This design was run with a modified .lib file in place of the original IHP SG13G2 PDK's. Gate delays, capacitances and power were changed (see the excerpt below), so these are not the results of the original IHP SG13G2. The PDK's .lef, .gds and wire RC files are unchanged.

File: config.mk
export PLATFORM = ihp-sg13g2
export DESIGN_NAME = interp_tap_seq
export DESIGN_NICKNAME = d
export VERILOG_FILES = /design/src/rtl/interp_tap_seq.sv
export SDC_FILE = /design/constraint.sdc
export NUM_CORES = 1
export LEC_CHECK = 0
export BUFFER_PORTS_ARGS = -buffer_cell sg13g2_buf_2
export CAP_MARGIN = 25
export CORE_ASPECT_RATIO = 0.5
export CORE_MARGIN = 24
export CORE_UTILIZATION = 45
export CTS_CLUSTER_DIAMETER = 120
export DETAILED_ROUTE_END_ITERATION = 16
export LIB_FILES = /design/modified/sg13g2_stdcell_typ_1p20V_25C.lib
export PLACE_DENSITY = 0.68
export SETUP_SLACK_MARGIN = 0.15
export SLEW_MARGIN = 20
export SYNTH_ARGS = -nofsm -noshare
export SYNTH_HDL_FRONTEND = slang
export SYNTH_SLANG_ARGS = --single-unit
File: constraint.sdc
create_clock -name clk -period 2.7 [get_ports clk]
set_clock_uncertainty 0.2 [all_clocks]
set_input_delay 0.405 -clock clk [delete_from_list [all_inputs] [get_ports clk]]
set_output_delay 0.405 -clock clk [all_outputs]
set_load 0.05 [all_outputs]
File: src/rtl/interp_tap_seq.sv
// rtl/interp_tap_seq.sv - HEVC interpolation tap sequencer feeding a signed MAC.
// One job = clear, then N sample x coefficient taps, then a 1-cycle result flag.
module interp_tap_seq #(
  parameter int SAMPLE_BITS = 16,
  parameter int A_BITS      = 16,
  parameter int B_BITS      = 8,
  parameter int TAG_BITS    = 8
) (
  input  logic                     clk,
  input  logic                     rst,
  input  logic                     in_valid,
  output logic                     in_ready,
  input  logic [8*SAMPLE_BITS-1:0] in_samples,
  input  logic [2:0]               in_frac,
  input  logic                     in_chroma,
  input  logic [TAG_BITS-1:0]      in_tag,
  output logic                     mac_rst,
  output logic                     mac_en,
  output logic [A_BITS-1:0]        mac_a,
  output logic [B_BITS-1:0]        mac_b,
  output logic                     res_valid,
  output logic [TAG_BITS-1:0]      res_tag,
  output logic                     busy
);

  typedef enum logic [1:0] {IDLE, CLR, TAP, DONE} state_t;

  localparam logic signed [7:0] LUMA [4][8] = '{
    '{ 8'sd0,  8'sd0,   8'sd0,  8'sd64,  8'sd0,   8'sd0,  8'sd0,  8'sd0},
    '{-8'sd1,  8'sd4, -8'sd10,  8'sd58,  8'sd17, -8'sd5,  8'sd1,  8'sd0},
    '{-8'sd1,  8'sd4, -8'sd11,  8'sd40,  8'sd40, -8'sd11, 8'sd4, -8'sd1},
    '{ 8'sd0,  8'sd1,  -8'sd5,  8'sd17,  8'sd58, -8'sd10, 8'sd4, -8'sd1}
  };

  localparam logic signed [7:0] CHROMA [8][4] = '{
    '{ 8'sd0, 8'sd64,  8'sd0,  8'sd0},
    '{-8'sd2, 8'sd58, 8'sd10, -8'sd2},
    '{-8'sd4, 8'sd54, 8'sd16, -8'sd2},
    '{-8'sd6, 8'sd46, 8'sd28, -8'sd4},
    '{-8'sd4, 8'sd36, 8'sd36, -8'sd4},
    '{-8'sd4, 8'sd28, 8'sd46, -8'sd6},
    '{-8'sd2, 8'sd16, 8'sd54, -8'sd4},
    '{-8'sd2, 8'sd10, 8'sd58, -8'sd2}
  };

  state_t                     state, state_next;
  logic [2:0]                 k, k_next;
  logic [8*SAMPLE_BITS-1:0]   samples;
  logic [2:0]                 frac;
  logic                       chroma;
  logic [TAG_BITS-1:0]        tag;
  logic                       accept;
  logic [2:0]                 last_k;
  logic signed [SAMPLE_BITS-1:0] sample_sel;
  logic signed [7:0]          coef_sel;

  assign accept     = in_valid & in_ready;
  assign last_k     = chroma ? 3'd3 : 3'd7;
  assign sample_sel = samples[k*SAMPLE_BITS +: SAMPLE_BITS];
  // Luma only has four filters, so frac[2] never reaches the luma ROM index.
  assign coef_sel   = chroma ? CHROMA[frac][k[1:0]] : LUMA[frac[1:0]][k];

  always_ff @(posedge clk) begin
    if (rst) begin
      state   <= IDLE;
      k       <= 3'd0;
      samples <= '0;
      frac    <= 3'd0;
      chroma  <= 1'b0;
      tag     <= '0;
    end else begin
      state <= state_next;
      k     <= k_next;
      if (accept) begin
        samples <= in_samples;
        frac    <= in_frac;
        chroma  <= in_chroma;
        tag     <= in_tag;
      end
    end
  end

  always_comb begin
    state_next = state;
    k_next     = k;
    in_ready   = 1'b0;
    mac_rst    = 1'b0;
    mac_en     = 1'b0;
    mac_a      = '0;
    mac_b      = '0;
    res_valid  = 1'b0;
    res_tag    = '0;
    busy       = 1'b0;
    if (rst) begin
      mac_rst = 1'b1;
    end else begin
      busy = (state != IDLE);
      case (state)
        IDLE: begin
          in_ready = 1'b1;
          if (in_valid) state_next = CLR;
        end
        CLR: begin
          mac_rst    = 1'b1;
          state_next = TAP;
          k_next     = 3'd0;
        end
        TAP: begin
          mac_en = 1'b1;
          mac_a  = A_BITS'(sample_sel);
          mac_b  = B_BITS'(coef_sel);
          k_next = k + 3'd1;
          if (k == last_k) begin
            state_next = DONE;
            k_next     = 3'd0;
          end
        end
        DONE: begin
          res_valid  = 1'b1;
          res_tag    = tag;
          in_ready   = 1'b1;
          state_next = in_valid ? CLR : IDLE;
        end
        default: state_next = IDLE;
      endcase
    end
  end

endmodule

File: ihp-sg13g2_excerpts/config.mk
# Some lines of ihp-sg13g2/config.mk
# A value set with ?= is a default, which the design's own settings replace.
export DONT_USE_CELLS += \
sg13g2_lgcp_1 \
sg13g2_sighold \
sg13g2_slgcp_1 \
sg13g2_dfrbp_2
export CORE_MARGIN ?= 17.5
export PLACE_DENSITY ?= 0.65
export MIN_ROUTING_LAYER    ?= Metal2
export MAX_ROUTING_LAYER    ?= Metal5
File: ihp-sg13g2_excerpts/tech.lef
# Some lines of ihp-sg13g2/lef/sg13g2_tech.lef
LAYER Metal2
  TYPE ROUTING ;
  DIRECTION VERTICAL ;
  PITCH 0.48 ;
  WIDTH 0.20 ;
END Metal2
LAYER Metal3
  TYPE ROUTING ;
  DIRECTION HORIZONTAL ;
  PITCH 0.42 ;
  WIDTH 0.20 ;
END Metal3
LAYER Metal4
  TYPE ROUTING ;
  DIRECTION VERTICAL ;
  PITCH 0.48 ;
  WIDTH 0.20 ;
END Metal4
LAYER Metal5
  TYPE ROUTING ;
  DIRECTION HORIZONTAL ;
  PITCH 0.42 ;
  WIDTH 0.20 ;
END Metal5
# Some lines of ihp-sg13g2/lef/sg13g2_stdcell.lef
SITE CoreSite
  CLASS CORE ;
  SIZE 0.48 BY 3.78 ;
END CoreSite
File: ihp-sg13g2_excerpts/setRC.tcl
# Some lines of ihp-sg13g2/setRC.tcl
# kohm/um and pF/um, for estimates until the routed wires are extracted.
set_layer_rc -layer Metal2 -resistance 2.53519E-03 -capacitance 1.69121E-04
set_layer_rc -layer Metal3 -resistance 1.54329E-03 -capacitance 1.82832E-04
set_layer_rc -layer Metal4 -resistance 6.31424E-04 -capacitance 1.66454E-04
set_layer_rc -layer Metal5 -resistance 6.84051E-04 -capacitance 8.57431E-05
set_wire_rc -signal -resistance 2.07259E-03 -capacitance 1.73072E-04
set_wire_rc -clock -resistance 2.48603E-03 -capacitance 1.44812E-04
File: ihp-sg13g2_excerpts/modified/cells.lib
/* Modified .lib (not the original IHP SG13G2 values) */
/* An excerpt, not the whole library; the values are the modified ones that the flow read. It holds,
   for a selection of cell families, the type with the most instances after synthesis. Some cells of
   the worst setup path after layout are included. Delay tables are given for some arcs of that
   path, cut to the rows and columns near its slews and loads. Where several tables fit an arc's
   edges, the slowest sets its delay; tables that set no delay on this path are left out. The other
   tables are samples, cut to their first index points. Everything else is left out. */
/* /design/modified/sg13g2_stdcell_typ_1p20V_25C.lib (modified) */
library (sg13g2_stdcell_typ_1p20V_25C) {
  delay_model : table_lookup;
  capacitive_load_unit (1,pf);
  leakage_power_unit : "1pW";
  time_unit : "1ns";
  voltage_unit : "1V";
  input_threshold_pct_fall : 50;
  input_threshold_pct_rise : 50;
  nom_voltage : 1.2;
  output_threshold_pct_fall : 50;
  output_threshold_pct_rise : 50;
  slew_lower_threshold_pct_fall : 20;
  slew_lower_threshold_pct_rise : 20;
  slew_upper_threshold_pct_fall : 80;
  slew_upper_threshold_pct_rise : 80;
  power_lut_template (POWER_7x7ds1) {
    variable_1 : input_transition_time;
    variable_2 : total_output_net_capacitance;
  }
  lu_table_template (TIMING_DELAY_7x7ds1) {
    variable_1 : input_net_transition;
    variable_2 : total_output_net_capacitance;
  }
  power_lut_template (passive_POWER_7x1ds1) {
    variable_1 : input_transition_time;
  }
  cell (sg13g2_a21oi_1) {
    area : 9.072;
    cell_leakage_power : 87.0025;
    pin (Y) {
      direction : "output";
      function : "!((A1*A2)+B1)";
      internal_power () {
        related_pin : "B1";
        rise_power (POWER_7x7ds1) {
          index_1 ("0.0186, 0.0966");
          index_2 ("0.001, 0.0234");
          values ( \
            "0.00205045, 0.00245955", \
            "0.0019961, 0.00223201" \
          );
        }
      }
    }
    pin (A1) {
      direction : "input";
      capacitance : 0.00283308;
    }
    pin (A2) {
      direction : "input";
      capacitance : 0.00286652;
    }
    pin (B1) {
      direction : "input";
      capacitance : 0.00270559;
    }
  }
  cell (sg13g2_a221oi_1) {
    area : 14.5152;
    pin (Y) {
      direction : "output";
      function : "!((A1*A2)+(B1*B2)+C1)";
      timing () {
        related_pin : "A2";
        timing_sense : negative_unate;
        timing_type : combinational;
        when : "(A1 * !B1 * !B2 * !C1)";
        cell_fall (TIMING_DELAY_7x7ds1) {
          index_1 ("0.0966, 0.174, 0.3294");
          index_2 ("0.001, 0.0234");
          values ( \
            "0.0733665, 0.159909", \
            "0.0930214, 0.187642", \
            "0.122637, 0.234263" \
          );
        }
      }
    }
    pin (A1) {
      direction : "input";
      capacitance : 0.00278856;
    }
    pin (A2) {
      direction : "input";
      capacitance : 0.00282232;
    }
    pin (B1) {
      direction : "input";
      capacitance : 0.00274906;
    }
    pin (B2) {
      direction : "input";
      capacitance : 0.00283935;
    }
    pin (C1) {
      direction : "input";
      capacitance : 0.00268455;
    }
  }
  cell (sg13g2_and2_1) {
    area : 9.072;
    cell_leakage_power : 64.6767;
    pin (X) {
      direction : "output";
      function : "(A*B)";
      timing () {
        related_pin : "A";
        timing_sense : positive_unate;
        timing_type : combinational;
        cell_rise (TIMING_DELAY_7x7ds1) {
          index_1 ("0.0186, 0.0966");
          index_2 ("0.001, 0.0234");
          values ( \
            "0.0702754, 0.143187", \
            "0.104396, 0.17834" \
          );
        }
      }
    }
    pin (A) {
      direction : "input";
      capacitance : 0.00205947;
    }
    pin (B) {
      direction : "input";
      capacitance : 0.00205426;
    }
  }
  cell (sg13g2_buf_1) {
    area : 7.2576;
    cell_leakage_power : 45.23;
    pin (X) {
      direction : "output";
      function : "A";
      timing () {
        related_pin : "A";
        timing_sense : positive_unate;
        timing_type : combinational;
        cell_rise (TIMING_DELAY_7x7ds1) {
          index_1 ("0.0186, 0.0966, 0.174");
          index_2 ("0.001, 0.0234, 0.039, 0.0648");
          values ( \
            "0.0472159, 0.109549, 0.150946, 0.219278", \
            "0.0788256, 0.141767, 0.183231, 0.251455", \
            "0.0985986, 0.16224, 0.203626, 0.271965" \
          );
        }
      }
    }
    pin (A) {
      direction : "input";
      capacitance : 0.00156174;
    }
  }
  cell (sg13g2_buf_2) {
    area : 9.072;
    pin (X) {
      direction : "output";
      function : "A";
      timing () {
        related_pin : "A";
        timing_sense : positive_unate;
        timing_type : combinational;
        cell_rise (TIMING_DELAY_7x7ds1) {
          index_1 ("0.0186, 0.0966");
          index_2 ("0.001, 0.0468, 0.078");
          values ( \
            "0.0532649, 0.119892, 0.161469", \
            "0.088833, 0.156487, 0.198018" \
          );
        }
      }
    }
    pin (A) {
      direction : "input";
      capacitance : 0.00180729;
    }
  }
  cell (sg13g2_dfrbpq_1) {
    area : 48.9888;
    cell_leakage_power : 362.466;
    pin (Q) {
      direction : "output";
      function : "IQ";
      timing () {
        related_pin : "CLK";
        timing_sense : non_unate;
        timing_type : rising_edge;
        cell_rise (TIMING_DELAY_7x7ds1) {
          index_1 ("0.0186, 0.0966, 0.174");
          index_2 ("0.039, 0.0648, 0.108");
          values ( \
            "0.217195, 0.276128, 0.374153", \
            "0.24857, 0.30721, 0.405299", \
            "0.26951, 0.328141, 0.4262" \
          );
        }
      }
    }
    pin (CLK) {
      direction : "input";
      capacitance : 0.00185569;
      internal_power () {
        rise_power (passive_POWER_7x1ds1) {
          index_1 ("0.0186, 0.0966");
          values ( \
            "0.0154655, 0.0149247" \
          );
        }
      }
    }
    pin (D) {
      direction : "input";
      capacitance : 0.000951145;
    }
    pin (RESET_B) {
      direction : "input";
      capacitance : 0.00340806;
    }
    ff (IQ,IQN) {
      clear : "RESET_B'";
      clocked_on : "CLK";
      next_state : "D";
    }
  }
  cell (sg13g2_inv_1) {
    area : 5.4432;
    cell_leakage_power : 40.322;
    pin (Y) {
      direction : "output";
      function : "!(A)";
      timing () {
        related_pin : "A";
        timing_sense : negative_unate;
        timing_type : combinational;
        cell_rise (TIMING_DELAY_7x7ds1) {
          index_1 ("0.0186, 0.0966, 0.174");
          index_2 ("0.001, 0.0234, 0.039");
          values ( \
            "0.0168631, 0.0696155, 0.105072", \
            "0.0326634, 0.104451, 0.14132", \
            "0.0405566, 0.132045, 0.173214" \
          );
        }
      }
    }
    pin (A) {
      direction : "input";
      capacitance : 0.00194987;
    }
  }
  cell (sg13g2_mux4_1) {
    area : 38.1024;
    cell_leakage_power : 334.782;
    pin (X) {
      direction : "output";
      function : "(A0*(!S0*!S1))+(A1*(S0*!S1))+(A2*(!S0*S1))+(A3*(S0*S1))";
      timing () {
        related_pin : "A0";
        timing_sense : positive_unate;
        timing_type : combinational;
        cell_rise (TIMING_DELAY_7x7ds1) {
          index_1 ("0.0186, 0.0966");
          index_2 ("0.001, 0.0234");
          values ( \
            "0.0852457, 0.134649", \
            "0.105677, 0.155163" \
          );
        }
      }
    }
    pin (A0) {
      direction : "input";
      capacitance : 0.00236504;
    }
    pin (A1) {
      direction : "input";
      capacitance : 0.00234578;
    }
    pin (A2) {
      direction : "input";
      capacitance : 0.00236389;
    }
    pin (A3) {
      direction : "input";
      capacitance : 0.00241639;
    }
    pin (S0) {
      direction : "input";
      capacitance : 0.00701146;
    }
    pin (S1) {
      direction : "input";
      capacitance : 0.00426534;
    }
  }
  cell (sg13g2_nand2_1) {
    area : 7.2576;
    cell_leakage_power : 32.4982;
    pin (Y) {
      direction : "output";
      function : "!(A*B)";
      timing () {
        related_pin : "A";
        timing_sense : negative_unate;
        timing_type : combinational;
        cell_rise (TIMING_DELAY_7x7ds1) {
          index_1 ("0.0186, 0.0966");
          index_2 ("0.001, 0.0234");
          values ( \
            "0.020219, 0.0773057", \
            "0.038898, 0.115267" \
          );
        }
      }
      internal_power () {
        related_pin : "B";
        rise_power (POWER_7x7ds1) {
          index_1 ("0.0186, 0.0966");
          index_2 ("0.001, 0.0234, 0.039");
          values ( \
            "0.00230178, 0.00247588, 0.00244675", \
            "0.00212177, 0.00231524, 0.00232138" \
          );
        }
      }
    }
    pin (A) {
      direction : "input";
      capacitance : 0.00274163;
    }
    pin (B) {
      direction : "input";
      capacitance : 0.00282921;
    }
  }
  cell (sg13g2_nor2_1) {
    area : 7.2576;
    cell_leakage_power : 64.6803;
    pin (Y) {
      direction : "output";
      function : "!(A+B)";
    }
    pin (A) {
      direction : "input";
      capacitance : 0.00212848;
    }
    pin (B) {
      direction : "input";
      capacitance : 0.00204334;
    }
  }
  cell (sg13g2_nor2b_1) {
    area : 9.072;
    pin (Y) {
      direction : "output";
      function : "!(A+!B_N)";
      timing () {
        related_pin : "A";
        timing_sense : negative_unate;
        timing_type : combinational;
        cell_fall (TIMING_DELAY_7x7ds1) {
          index_1 ("0.0966, 0.174");
          index_2 ("0.001, 0.0234");
          values ( \
            "0.0512642, 0.142548", \
            "0.0648327, 0.183439" \
          );
        }
      }
    }
    pin (A) {
      direction : "input";
      capacitance : 0.00204644;
    }
    pin (B_N) {
      direction : "input";
      capacitance : 0.00158615;
    }
  }
  cell (sg13g2_nor4_1) {
    area : 10.8864;
    pin (Y) {
      direction : "output";
      function : "!(A+B+C+D)";
      timing () {
        related_pin : "C";
        timing_sense : negative_unate;
        timing_type : combinational;
        cell_rise (TIMING_DELAY_7x7ds1) {
          index_1 ("0.0186, 0.0966, 0.174");
          index_2 ("0.001, 0.0234");
          values ( \
            "0.116181, 0.433812", \
            "0.144664, 0.464561", \
            "0.164871, 0.493693" \
          );
        }
      }
    }
    pin (A) {
      direction : "input";
      capacitance : 0.00209072;
    }
    pin (B) {
      direction : "input";
      capacitance : 0.0021021;
    }
    pin (C) {
      direction : "input";
      capacitance : 0.00208063;
    }
    pin (D) {
      direction : "input";
      capacitance : 0.00198281;
    }
  }
  cell (sg13g2_o21ai_1) {
    area : 9.072;
    cell_leakage_power : 111.443;
    pin (Y) {
      direction : "output";
      function : "!((A1+A2)*B1)";
      timing () {
        related_pin : "A2";
        timing_sense : negative_unate;
        timing_type : combinational;
        cell_rise (TIMING_DELAY_7x7ds1) {
          index_1 ("0.0186, 0.0966");
          index_2 ("0.001, 0.0234, 0.039");
          values ( \
            "0.0450325, 0.1666, 0.249277", \
            "0.067681, 0.194034, 0.276981" \
          );
        }
      }
    }
    pin (A1) {
      direction : "input";
      capacitance : 0.00252866;
    }
    pin (A2) {
      direction : "input";
      capacitance : 0.00250545;
    }
    pin (B1) {
      direction : "input";
      capacitance : 0.00240722;
    }
  }
  cell (sg13g2_or2_1) {
    area : 9.072;
    cell_leakage_power : 62.0433;
    pin (X) {
      direction : "output";
      function : "(A+B)";
      timing () {
        related_pin : "A";
        timing_sense : positive_unate;
        timing_type : combinational;
        cell_rise (TIMING_DELAY_7x7ds1) {
          index_1 ("0.0186, 0.0966, 0.174");
          index_2 ("0.001, 0.0234, 0.039");
          values ( \
            "0.0411477, 0.0893089, 0.121015", \
            "0.0682772, 0.11682, 0.148565", \
            "0.0857728, 0.134951, 0.166666" \
          );
        }
      }
    }
    pin (A) {
      direction : "input";
      capacitance : 0.00175281;
    }
    pin (B) {
      direction : "input";
      capacitance : 0.00163096;
    }
  }
  cell (sg13g2_tiehi) {
    area : 7.2576;
    cell_leakage_power : 34.259;
    pin (L_HI) {
      direction : "output";
      function : "1";
    }
  }
  cell (sg13g2_xnor2_1) {
    area : 14.5152;
    cell_leakage_power : 130.494;
    pin (Y) {
      direction : "output";
      function : "!(A^B)";
      timing () {
        related_pin : "A";
        timing_sense : non_unate;
        timing_type : combinational;
        cell_rise (TIMING_DELAY_7x7ds1) {
          index_1 ("0.0186, 0.0966, 0.174");
          index_2 ("0.001, 0.0234, 0.039");
          values ( \
            "0.0391652, 0.134219, 0.19897", \
            "0.0589952, 0.15738, 0.222393", \
            "0.071314, 0.177384, 0.242959" \
          );
        }
      }
    }
    pin (A) {
      direction : "input";
      capacitance : 0.00382282;
    }
    pin (B) {
      direction : "input";
      capacitance : 0.00346005;
    }
  }
}
The following results are with the modified .lib, not the original.
# The excerpt's cells in the synthesized netlist
[synth_cells_by_type]
columns = ["cell", "n", "area_um2"]
rows = [
  ["nand2_1", 267, 1937.8],
  ["dfrbpq_1", 145, 7103.4],
  ["a21oi_1", 138, 1251.9],
  ["nor2_1", 52, 377.4],
  ["buf_1", 47, 341.1],
  ["mux4_1", 32, 1219.3],
  ["o21ai_1", 32, 290.3],
  ["buf_2", 22, 199.6],
  ["and2_1", 16, 145.2],
  ["inv_1", 11, 59.9],
  ["a221oi_1", 5, 72.6],
  ["nor2b_1", 5, 45.4],
  ["or2_1", 3, 27.2],
  ["xnor2_1", 2, 29.0],
  ["nor4_1", 1, 10.9],
  ["tiehi", 1, 7.3],
  ["types not in the excerpt (15)", 77, 1006.8],
  ["total", 856, 14124.9],
]

# Worst setup path after layout, arc by arc
# Loads are pin plus wire capacitance. Wire resistance can move a delay away from a plain table lookup.
[layout_launch]
path_type = "reg2out"
launch_clk_at_ns = 0.2955
[layout_path_arcs]
columns = ["cell", "pins", "edges", "wire_delay_in_ns", "in_slew_ns", "fanout", "load_cap_pF", "cell_delay_ns"]
rows = [
  ["dfrbpq_1", "CLK->Q", "rise->rise", 0.0000, 0.0216, 8, 0.0454, 0.2328],
  ["buf_1", "A->X", "rise->rise", 0.0000, 0.1549, 7, 0.0220, 0.1530],
  ["buf_1", "A->X", "rise->rise", 0.0001, 0.0930, 8, 0.0308, 0.1596],
  ["nor2b_1", "A->Y", "rise->fall", 0.0002, 0.1248, 2, 0.0070, 0.0831],
  ["o21ai_1", "A2->Y", "fall->rise", 0.0000, 0.0556, 2, 0.0101, 0.1061],
  ["a221oi_1", "A2->Y", "rise->fall", 0.0002, 0.1027, 1, 0.0050, 0.0904],
  ["nor4_1", "C->Y", "fall->rise", 0.0000, 0.0758, 1, 0.0033, 0.1704],
  ["a21o_1", "B1->X", "rise->rise", 0.0000, 0.1550, 1, 0.0034, 0.0916],
  ["buf_2", "A->X", "rise->rise", 0.0000, 0.0268, 1, 0.0534, 0.1319],
]
[layout_path_end]
arrival_time_ns = 1.5161
required_ns = 2.0950
slack_ns = 0.5789

The following results are with the modified .lib, not the original.
==> impl_metrics.tcl <==
set metrics [dict create \
    cts.sinks 145 \
    timing.final.crit_share_pct 78.6 \
    die_h_um 173 \
    pwr-share-clk_pct 31.1 \
    drc_errors 0 \
    period_minus_slack_ns 2.12 \
    area_delta_synth_final_pct 30.4 \
    setup_viol 0 \
    grt_pass1_vias 7280 \
    placedCellCount 1208 \
    viasPerCell 5.45 \
    coreArea_mm2 0.0302 \
    regToRegSetupSlack_ns 1.06 \
    p_sw_mw 1.01 \
    p_seq_share_pct 60.3 \
    switching_share_pct 13.7 \
    ys_warn_count 1 \
    die_x_um 299 \
    grt_max_degree 17 \
    post_cts_resized 0 \
    grtUsageTotal_pct 8.70 \
    antenna_found_initial 0 \
    final_common_cell "nand2_1" \
    relSlewSlack_pct 88.6 \
    nets 1402 \
    clk_latency_ns 0.30 \
    timing.setup.tns_ns 0 \
    cp-start-kind "flip-flop" \
    holdPathEnd "tag[5]" \
    num_io_pins 180 \
    drive_gt1_share_pct 20.6 \
    cap_violations 0 \
    tightest_slew_ns 0.285 \
    avgSynthCellArea_um2 16.5 \
    clkTransAtPathRegs_ns 0.02 \
    layout_common_cells "267 x nand2_1, 181 x buf_2, 145 x dfrbpq_1, 145 x tiehi, 138 x a21oi_1" \
    fin_cells 1272 \
    reg2reg_from "state[0]" \
    drv_fanout 1 \
    ys_seq_area_share_pct 50.3 \
    numCtsBuffers 49 \
    min_path_cells 2 \
    violations "max-fanout violations" \
    outcome "complete, but fails checks" \
    crit_type "flip-flop to primary output" \
    leakage_nw 496 \
    hold_buffers 0 \
    final_area_mm2 0.0184 \
    wl_metal2_um 20500 \
    gr-total-overflow 0 \
    cts_buffer_depth 3 \
    ys_ff_latch 145 \
    first_pass_iters 5 \
    synth_cell_types 31 \
    io_buffers 179 \
    synthFlopType "dfrbpq_1" \
    path_max_fanout 8 \
    num_rows 32 \
    diodes 0 \
    postCtsSetupRepairBufs 0 \
    worst_hold_startpoint "tag[5]" \
    rsz0062_at_grt "false" \
    internal-power_mw 6.36 \
    cts_tree "done" \
    synthCells 856 \
    r2r_end "samples[13]" \
    min_path_type "flip-flop to flip-flop" \
    power_frac_comb_pct 8.7 \
    htreeDepth 5 \
    syn-cell-area_mm2 0.0141 \
    report.final.slew_viol_count 0 \
    fmax_mhz 471 \
    route.metal4.wl_um 856 \
    drt_iter0_drc 375 \
    p_per_area_mw_per_mm2 401 \
    gp_routability_congestion 0.502 \
    finalHoldViolations 0 \
    wirelength_um 34600 \
    dr_wl_metal3_um 13300 \
    reg2reg_depth 7 \
    hpwlAfterDp_um 28300 \
    cp_data_arrival_time_ns 1.52 \
    avgRoutedWirePerCell_um 27.2 \
    grt_pass1_wl_um 52300 \
    antenna_left 0 \
    finalPower_mw 7.38 \
    required_ns 2.10 \
    placedInstanceArea_mm2 0.0168 \
    end_kind "primary output" \
    nWellTaps 0 \
    start_util_pct 46.7 \
    dieArea_mm2 0.0517 \
    ir_worst_vdd_uv 7410 \
    cts_root_buf "buf_8" \
    vias 6933 \
]
cells by family after synthesis:
| family | Yosys count | synth area share [%] |
|---|---|---|
| AOI/OAI and AO/OA | 183 | 12.1 |
| xor gates and xnor gates | 2 | 0.206 |
| buffers and inverters | 87 | 5.64 |
| DFF | 145 | 50.3 |
| muxes | 32 | 8.63 |
| other | 1 | 0.0514 |
| and+or+nand+nor | 406 | 23.1 |
sequential cells by signal (all words and copies together) (netlist names):
signal,cells
chroma,1
k,3
frac,3
tag,8
samples,128
state,2
per-stage QoR:
stage / util [%] / hold WS, ns / setup WS, ns
after global routing: 60.9 / 0.0248 / 0.422
final: 60.9 / 0.0322 / 0.579
after detailed placement: 55.6 / 0.0281 / 0.630
after floorplan: - / 0.0170 / 0.926
after CTS: 60.9 / 0.0265 / 0.561
after global placement: 55.6 / 0.0281 / 0.662
final cells by class:
class / instances / area (um2)
tie: 145 / 1050
fill: 1583 / 11800
clock buffer: 49 / 1500
clock inverter: 15 / 81.6
inverter: 12 / 70.8
timing repair buffer: 283 / 2380
multi-input combinational: 623 / 6220
sequential: 145 / 7100
cell usage after synthesis (5+ instances only):
cell type	instances	area (um2)
a22oi_1	5	54.2
inv_1	11	59.9
nand2_1	267	1940
a21oi_1	138	1250
nor2_1	52	377
dfrbpq_1	145	7100
buf_2	22	200
nor2b_1	5	45.4
o21ai_1	32	290
nor3_2	15	245
mux4_1	32	1220
a221oi_1	5	72.6
nor2_2	15	163
nor3_1	13	118
buf_1	47	341
and2_1	16	145
nand2b_1	12	109
critical path, stage by stage, from the launching register on:
cell and delay, ns:
dfrbpq_1 0.23, buf_1 0.15, buf_1 0.16, nor2b_1 0.08, o21ai_1 0.11, a221oi_1 0.09, nor4_1 0.17, a21o_1 0.09
buf_2 0.13
power by group through the flow:
| stage | Combinational, mW | Clock [mW] | Sequential [mW] |
|---|---|---|---|
| 2_1_floorplan | 0.453 | 0 | 4.44 |
| 6_report | 0.639 | 2.29 | 4.45 |
| 5_1_grt | 0.713 | 2.41 | 4.46 |
| 3_5_place_dp | 0.632 | 0 | 4.47 |
| 4_1_cts | 0.638 | 2.30 | 4.45 |
| 3_3_place_gp | 0.620 | 0 | 4.47 |
layer usage:
layer / GRT usage, % / part of all wire, % / vias up
Metal5: 0 / 0.075 / -
Metal4: 0.0411 / 2.5 / 4
Metal3: 12.2 / 38 / 142
Metal2: 23.8 / 59 / 3089
Metal1: - / - / 3698
worst max path at each step:
stage | endpoint | startpoint | slack [ns]
after floorplan | res_tag[0] | rst | 0.93
after global placement | samples[26] | rst | 0.66
after detailed placement | samples[22] | rst | 0.63
after CTS | mac_b[2] | k[1] | 0.56
after global routing | mac_b[1] | k[1] | 0.42
final | mac_b[1] | k[1] | 0.58
Power figures use the tool's default switching activity.
